--- src/rtl/mult_div_unit.sv ---
// mult_div_unit: iterative multiply/divide unit that owns the HI/LO registers.
// MULT/MULTU use shift-add on a 64-bit accumulator. DIV/DIVU use restoring
// shift-subtract division. Every operation takes a fixed 33 cycles after
// start: 32 iterations followed by one sign-fix/commit cycle.
module mult_div_unit #(
    parameter int WIDTH = 32
) (
    input  logic             clk,
    input  logic             reset,
    input  logic             start,
    input  logic [1:0]       op,
    input  logic [WIDTH-1:0] rs_data,
    input  logic [WIDTH-1:0] rt_data,
    input  logic             mthi,
    input  logic             mtlo,
    output logic [WIDTH-1:0] hi,
    output logic [WIDTH-1:0] lo,
    output logic             busy,
    output logic             done
);

    localparam int CW = $clog2(WIDTH);
    localparam logic [CW-1:0] LAST_ITER = CW'(WIDTH - 1);

    typedef enum logic [1:0] {
        IDLE,
        CALC,
        FIX
    } state_t;

    state_t state;
    state_t state_next;

    // Operation context, captured when start is accepted in IDLE.
    logic             is_div_q;
    logic             neg_a;
    logic             neg_b;
    logic             div_zero;
    logic [WIDTH-1:0] a_q;
    logic [WIDTH-1:0] b_q;
    logic [CW-1:0]    cnt;

    // Working pair.
    // Multiply: {partial product, multiplier shifting out}.
    // Divide:   {partial remainder, dividend shifting into the quotient}.
    logic [WIDTH-1:0] work_hi;
    logic [WIDTH-1:0] work_lo;

    // Start-time operand conditioning.
    logic             op_signed;
    logic [WIDTH-1:0] rs_abs;
    logic [WIDTH-1:0] rt_abs;

    // One-iteration results.
    logic [WIDTH:0]   mul_sum;
    logic [WIDTH:0]   div_shift;
    logic [WIDTH-1:0] div_sub;
    logic             div_ok;
    logic [WIDTH-1:0] iter_hi;
    logic [WIDTH-1:0] iter_lo;

    // Sign-corrected results written during FIX.
    logic [2*WIDTH-1:0] prod_raw;
    logic [2*WIDTH-1:0] prod_fix;
    logic [WIDTH-1:0]   quot_fix;
    logic [WIDTH-1:0]   rem_fix;
    logic [WIDTH-1:0]   commit_hi;
    logic [WIDTH-1:0]   commit_lo;

    assign busy = (state != IDLE);

    // Signed ops iterate on magnitudes; the sign flags are re-applied in FIX.
    always_comb begin
        op_signed = ~op[0];
        rs_abs    = (op_signed && rs_data[WIDTH-1]) ? (~rs_data + 1'b1) : rs_data;
        rt_abs    = (op_signed && rt_data[WIDTH-1]) ? (~rt_data + 1'b1) : rt_data;
    end

    // One shift-add or restoring shift-subtract step on the working pair.
    always_comb begin
        mul_sum   = {1'b0, work_hi} + (work_lo[0] ? {1'b0, a_q} : '0);
        div_shift = {work_hi, work_lo[WIDTH-1]};
        div_ok    = (div_shift >= {1'b0, b_q});
        div_sub   = div_shift[WIDTH-1:0] - b_q;
        if (is_div_q) begin
            iter_hi = div_ok ? div_sub : div_shift[WIDTH-1:0];
            iter_lo = {work_lo[WIDTH-2:0], div_ok};
        end else begin
            iter_hi = mul_sum[WIDTH:1];
            iter_lo = {mul_sum[0], work_lo[WIDTH-1:1]};
        end
    end

    // Sign correction and the divide-by-zero override for the commit values.
    always_comb begin
        prod_raw = {work_hi, work_lo};
        prod_fix = (neg_a ^ neg_b) ? (~prod_raw + 1'b1) : prod_raw;
        quot_fix = (neg_a ^ neg_b) ? (~work_lo + 1'b1) : work_lo;
        rem_fix  = neg_a ? (~work_hi + 1'b1) : work_hi;
        if (is_div_q) begin
            // With a zero divisor the remainder ends up as |rs|, so re-signing
            // it gives back the original rs value; the quotient is forced.
            commit_hi = rem_fix;
            commit_lo = div_zero ? '1 : quot_fix;
        end else begin
            commit_hi = prod_fix[2*WIDTH-1:WIDTH];
            commit_lo = prod_fix[WIDTH-1:0];
        end
    end

    // State register.
    always_ff @(posedge clk or negedge reset) begin
        if (!reset) begin
            state <= IDLE;
        end else begin
            state <= state_next;
        end
    end

    // Next-state logic: launch on start, 32 iterations, then a single fix cycle.
    always_comb begin
        state_next = state;
        case (state)
            IDLE:    if (start) state_next = CALC;
            CALC:    if (cnt == LAST_ITER) state_next = FIX;
            FIX:     state_next = IDLE;
            default: state_next = IDLE;
        endcase
    end

    // Operand capture at launch and the iteration datapath while calculating.
    always_ff @(posedge clk or negedge reset) begin
        if (!reset) begin
            is_div_q <= 1'b0;
            neg_a    <= 1'b0;
            neg_b    <= 1'b0;
            div_zero <= 1'b0;
            a_q      <= '0;
            b_q      <= '0;
            cnt      <= '0;
            work_hi  <= '0;
            work_lo  <= '0;
        end else begin
            case (state)
                IDLE: begin
                    if (start) begin
                        is_div_q <= op[1];
                        neg_a    <= op_signed & rs_data[WIDTH-1];
                        neg_b    <= op_signed & rt_data[WIDTH-1];
                        div_zero <= (rt_data == '0);
                        a_q      <= rs_abs;
                        b_q      <= rt_abs;
                        cnt      <= '0;
                        work_hi  <= '0;
                        work_lo  <= op[1] ? rs_abs : rt_abs;
                    end
                end
                CALC: begin
                    work_hi <= iter_hi;
                    work_lo <= iter_lo;
                    cnt     <= cnt + 1'b1;
                end
                default: begin
                end
            endcase
        end
    end

    // HI/LO: committed in FIX; mthi/mtlo writes are honoured only while idle.
    always_ff @(posedge clk or negedge reset) begin
        if (!reset) begin
            hi <= '0;
            lo <= '0;
        end else if (state == FIX) begin
            hi <= commit_hi;
            lo <= commit_lo;
        end else if (state == IDLE) begin
            if (mthi) hi <= rs_data;
            if (mtlo) lo <= rs_data;
        end
    end

    // Done pulses for the single cycle that follows the commit.
    always_ff @(posedge clk or negedge reset) begin
        if (!reset) begin
            done <= 1'b0;
        end else begin
            done <= (state == FIX);
        end
    end

endmodule

--- config.mk ---
export PLATFORM = ihp-sg13g2
export DESIGN_NAME = mult_div_unit
export DESIGN_NICKNAME = d
export VERILOG_FILES = /design/src/rtl/mult_div_unit.sv
export SDC_FILE = /design/constraint.sdc
export NUM_CORES = 1
export LEC_CHECK = 0
export BUFFER_PORTS_ARGS = -buffer_cell sg13g2_buf_1
export CORE_MARGIN = 35
export CORE_UTILIZATION = 67
export DETAILED_ROUTE_END_ITERATION = 16
export PLACE_DENSITY = 0.89
export SYNTH_ARGS = -nofsm -noshare
export SYNTH_HDL_FRONTEND = slang
export SYNTH_SLANG_ARGS = --single-unit
--- constraint.sdc ---
create_clock -name clk -period 7.9 [get_ports clk]
set_input_delay 0.395 -clock clk [delete_from_list [all_inputs] [get_ports clk]]
set_output_delay 0.395 -clock clk [all_outputs]
set_load 0.05 [all_outputs]
Word level (Yosys, flattened, before mapping)
Cells that the tools add are included.
Word-level totals
  register bits after elaboration: 204
  logic and storage cells: 78
Operators by class
  add/sub/neg operators: 8
  $lt $le $gt $ge: 1
  eq/ne operators: 5
  muxes and demuxes: 28
  bitwise logic cells: 9
  reductions and logical operators: 14
Operator list (count)
  two-way mux 32 bit: 20
  adder 32 x 1 -> 32 bit (second input constant): 4
  NOT 32 bit: 4
  case mux 32 bit (2 select lines): 2
  adder 64 x 1 -> 64 bit (second input constant): 1
  two-way mux 64 bit: 1
  NOT 64 bit: 1
  adder 32 x 32 -> 33 bit: 1
  greater-or-equal comparator 33 x 32 -> 1 bit: 1
  logical NOT 32 bit: 1
  subtractor 32 bit: 1
  case mux 5 bit (2 select lines): 1
  AND reduction 2 bit: 5
  nonzero test 2 bit: 5
  adder 5 x 1 -> 5 bit (second input constant): 1
  equality test 5 bit (second input constant): 1
  two-way mux 5 bit: 1
  two-way mux 2 bit: 2
  != test 2 bit (second input constant): 2
  case mux 2 bit (2 select lines): 1
  AND 1 bit: 2
  equality test 2 x 1 -> 1 bit (second input constant): 1
  equality test 2 bit (second input constant): 1
  logical AND 1 bit: 2
  other kinds (3): 3

Longest topological paths before layout
  depth after elaboration: 6
  depth in mapped cells: 21

Worst setup path after synthesis
Ideal clock, no wire load.
  path kind: flip-flop to flip-flop
  from: reg work_lo[0]
  to: reg hi[25]
  data arrival time: 2.640 ns
  data required time: 7.761 ns
  slack: 5.121 ns
  cell stages (with the launch flop): 22
  path buffers: 8
  clock period less this slack: 2.779 ns
  cells stage by stage: dfrbpq_1 -> buf_8 -> or4_1 -> buf_4 -> or4_1 -> buf_4 -> nor4_2 -> and4_1 -> buf_8 -> nand3_1 -> buf_2 -> or3_1 -> buf_4 -> or3_1 -> buf_2 -> nor3_2 -> nand3_1 -> o21ai_1 -> buf_8 -> o21ai_1 -> xnor2_1 -> a221oi_1
On the way
  longest elaborated chain between the ends: 5
Ends and longest elaborated chain
  start, declared: line 47  | logic [WIDTH-1:0] work_lo;
  start signal, assigned: line 155  | work_lo <= op[1] ? rs_abs : rt_abs;
  start signal, assigned: line 160  | work_lo <= iter_lo;
  NOT 64 bit: line 97  | prod_fix = (neg_a ^ neg_b) ? (~prod_raw + 1'b1) : prod_raw;
  adder 64 x 1 -> 64 bit: line 97
  two-way mux 64 bit: line 97
  two-way mux 32 bit: line 100  | if (is_div_q) begin
  two-way mux 32 bit: line 174  | end else if (state == FIX) begin
  end signal, assigned: line 175  | hi <= commit_hi;
  end signal, assigned: line 178  | if (mthi) hi <= rs_data;
  end, declared: line 16  | output logic [WIDTH-1:0] hi,
Every way passes these cells.
A chain may end at the register's enable or synchronous reset.

Worst setup path after layout
  from: reg work_lo[0]
  to: reg hi[11]
The elaborated chain is that of the path after synthesis.

==> flow_summary_export.csv <==
group,metric,value,unit
synth,synth_top_cells_by_area,"dfrbpq_1, o21ai_1, xnor2_1, buf_1, nand2_1",
layout,drive_gt1_frac,0.0175,
routing,ant_nets,0,
routing,vias_per_cell,7.29,
clock_network,postCtsSetupBuffers,0,
timing,fin_crit,3400,ps
layout,area_growth,4.95,%
routing,routed_wl,78600,um
worst_setup_path,r2r_start,"work_lo[0]",
timing,finClkSkew,10.7,ps
floorplan,die_area,81400,um2
placement,gp_congestion,0.601,
pwr,p_seq_frac,0.370,
routing,drt_iter0_markers,1787,
worst_setup_path,start_kind,"register",
timing,fmax,294,MHz
worst_setup_path,cp.required,8070,ps
clock_network,cts_tree,"done",
pwr,peakVddDrop,0.00445,V
synth,netlist.area_leader.share,0.322,
placement,hpwl,63200,um
global_routing,track_usage,0.123,
layout,final_cell_mix,"buf_1, o21ai_1, nand2_1",
worst_setup_path,setup.worst_path.end_class,"register",
timing,slew_headroom,0.769,
routing,wl_metal3,34800,um
worst_setup_path,crit_type,"register to register",
timing,rsz0062_at_grt,"no",
routing,drcViolationCount,0,
synth,yosysUniqueCellTypes,33,
floorplan,io_pins,137,
floorplan,tap_cells,0,
synth,syn_area,31100,um2
timing,whs,302,ps
timing,setup_violations,0,
synth,synth_cells,2384,
pwr,combinationalPowerShare,0.492,
clock_network,clock_sinks,204,
global_routing,grt-ovfl-total,0,
global_routing,grt_antenna_before_repair,0,
global_routing,grt_max_degree,9,
synth,syn_nets,2455,
routing,first_pass_iters,7,
floorplan,core,45500,um2
floorplan,rows,56,
clock_network,cts_hold_buf,0,
timing,fin_tns_setup,0,ps
status,status,"complete, no violations",
pwr,clockPowerShare,0.138,
timing,min_period_over_period,0.430,
global_routing,grt_pass1_vias,16800,
pwr,intPower,0.00374,W
timing,maxSlewViolCount,0,
pwr,switching_share,0.408,
synth,yosys.area.top_type,"dfrbpq_1",
floorplan,fp.dieW,285,um
routing,wl_per_cell,31.9,um
global_routing,grt_pass1_wl,119000,um
worst_setup_path,cp.arrival,3580,ps
worst_setup_path,crit_path_max_fanout,8,
timing,worst_slew_pin_slew,578,ps
clock_network,cts_max_level,2,
pwr,p_per_area,194,nW/um2
timing,hold_violations,0,
routing,wl_metal4,8510,um
job,max_cap_viol_count,0,
placement,port_buffers,136,
pwr,p_leak,1020,nW
worst_hold_path,hp-class,"register to register",
synth,syn-mean-instance-area,13.0,um2
synth,yosys_warnings,1,
synth,yosysSeqAreaShare,0.322,
clock_network,ctsLongestPathBuffers,3,
floorplan,die_h,285,um
worst_hold_path,worstHoldStart,"a_q[20]",
layout,diodes,0,
clock_network,clk_pin_slew,30,ps
pwr,p_sw,0.00258,W
floorplan,initial_utilization,0.683,
clock_network,post_cts_resized,0,
clock_network,root_buffer,"buf_8",
worst_setup_path,crit_start,"work_lo[0]",
layout,n_fill_cell,2046,
routing,vias,17900,
layout,final_common_cell,"buf_1",
synth,ys.flop_type,"dfrbpq_1",
clock_network,cts_buffers,31,
synth,yosys_register_bits,204,
routing,wl_metal2,35200,um
layout,final_nets,2531,
timing,drv_fanout,0,
clock_network,clock_latency,320,ps
-- cells in the mapped netlist, types with 8 or more instances --
master / count
a21oi_1: 131
xnor2_1: 165
o21ai_1: 310
and4_1: 8
nand3b_1: 9
a21o_1: 39
or2_1: 51
nor4_1: 21
nand4_1: 17
and3_1: 8
inv_1: 82
xor2_1: 65
nor3_1: 50
a221oi_1: 83
a22oi_1: 71
nand2b_1: 59
nor2b_1: 112
nor2_1: 168
dfrbpq_1: 204
buf_1: 274
and2_1: 41
nand3_1: 61
or4_1: 11
mux2_1: 47
buf_4: 8
or3_1: 9
nand2_1: 231
buf_2: 37
-- power by group through the flow --
stage                     clock (W)  sequential [W]  combinational [W]
after floorplan                   0         0.00213            0.00251
after global routing       0.000900         0.00237            0.00338
final                      0.000875         0.00234            0.00311
after global placement            0         0.00230            0.00287
after CTS                  0.000866         0.00232            0.00303
after detailed placement          0         0.00233            0.00298
-- metrics by stage --
stage               instance area, um2  worst slack, ps  std cells  utilization  total power [W]
floorplan                        31100             5120       2384            -          0.00464
global placement                 31200             4820       2427        0.686          0.00517
detailed placement               31200             4650       2427        0.686          0.00531
CTS                              32600             4630       2461        0.716          0.00622
global route                     32600             4340       2461        0.716          0.00665
finish                           32600             4500       2461        0.716          0.00632
-- critical path, stage by stage, from the launching register on --
cell,delay (ps)
dfrbpq_1,270
or4_1,290
or4_1,260
nor4_2,190
and4_1,270
nand3_1,250
or3_1,230
or3_1,190
nor3_2,170
nand3_1,200
o21ai_1,260
buf_1,280
a21oi_1,140
xnor2_1,130
a221oi_1,120
-- sequential cells by signal, indices dropped and copies added (netlist names) --
register,count
work_lo,32
b_q,32
done,1
hi,32
neg_b,1
neg_a,1
is_div_q,1
div_zero,1
lo,32
cnt,5
a_q,32
work_hi,32
state,2
-- metal layers --
layer / global-route usage / vias to the layer above / part of all wire
Metal4: 0.0146 / 18 / 0.11
Metal1: - / 8358 / -
Metal5: 0.000464 / - / 0.0026
Metal2: 0.297 / 8317 / 0.45
Metal3: 0.193 / 1240 / 0.44
-- layout make-up --
class,count,area (um2),area share
clock buffers,33,1390,0.0426
clock inverters,1,10.9,0.000334
inverters,82,446,0.0137
multi-input cells,1776,18100,0.556
flip-flops and latches,204,9990,0.306
repair buffers,365,2650,0.0812
-- final timing paths --
path / to / slack [ps] / cells after the start
setup / recovery: hi[11] / 4500 / 14
hold / removal: a_q[20] / 300 / 2
setup reg to reg: hi[11] / 4500 / 14
hold reg to reg: a_q[20] / 300 / 2
max in group asynchronous: b_q[5] / 6270 / 6
min in group asynchronous: lo[28] / 330 / 1
-- logic make-up after synthesis --
group           count (synthesis)  share of synthesized area
compound gates                634                      0.208
xor+xnor                      230                      0.107
buf+inv                       404                     0.0952
flops                         204                      0.322
mux                            47                     0.0274
simple gates                  865                      0.240
No activity file was read; power rests on OpenSTA's default activity.
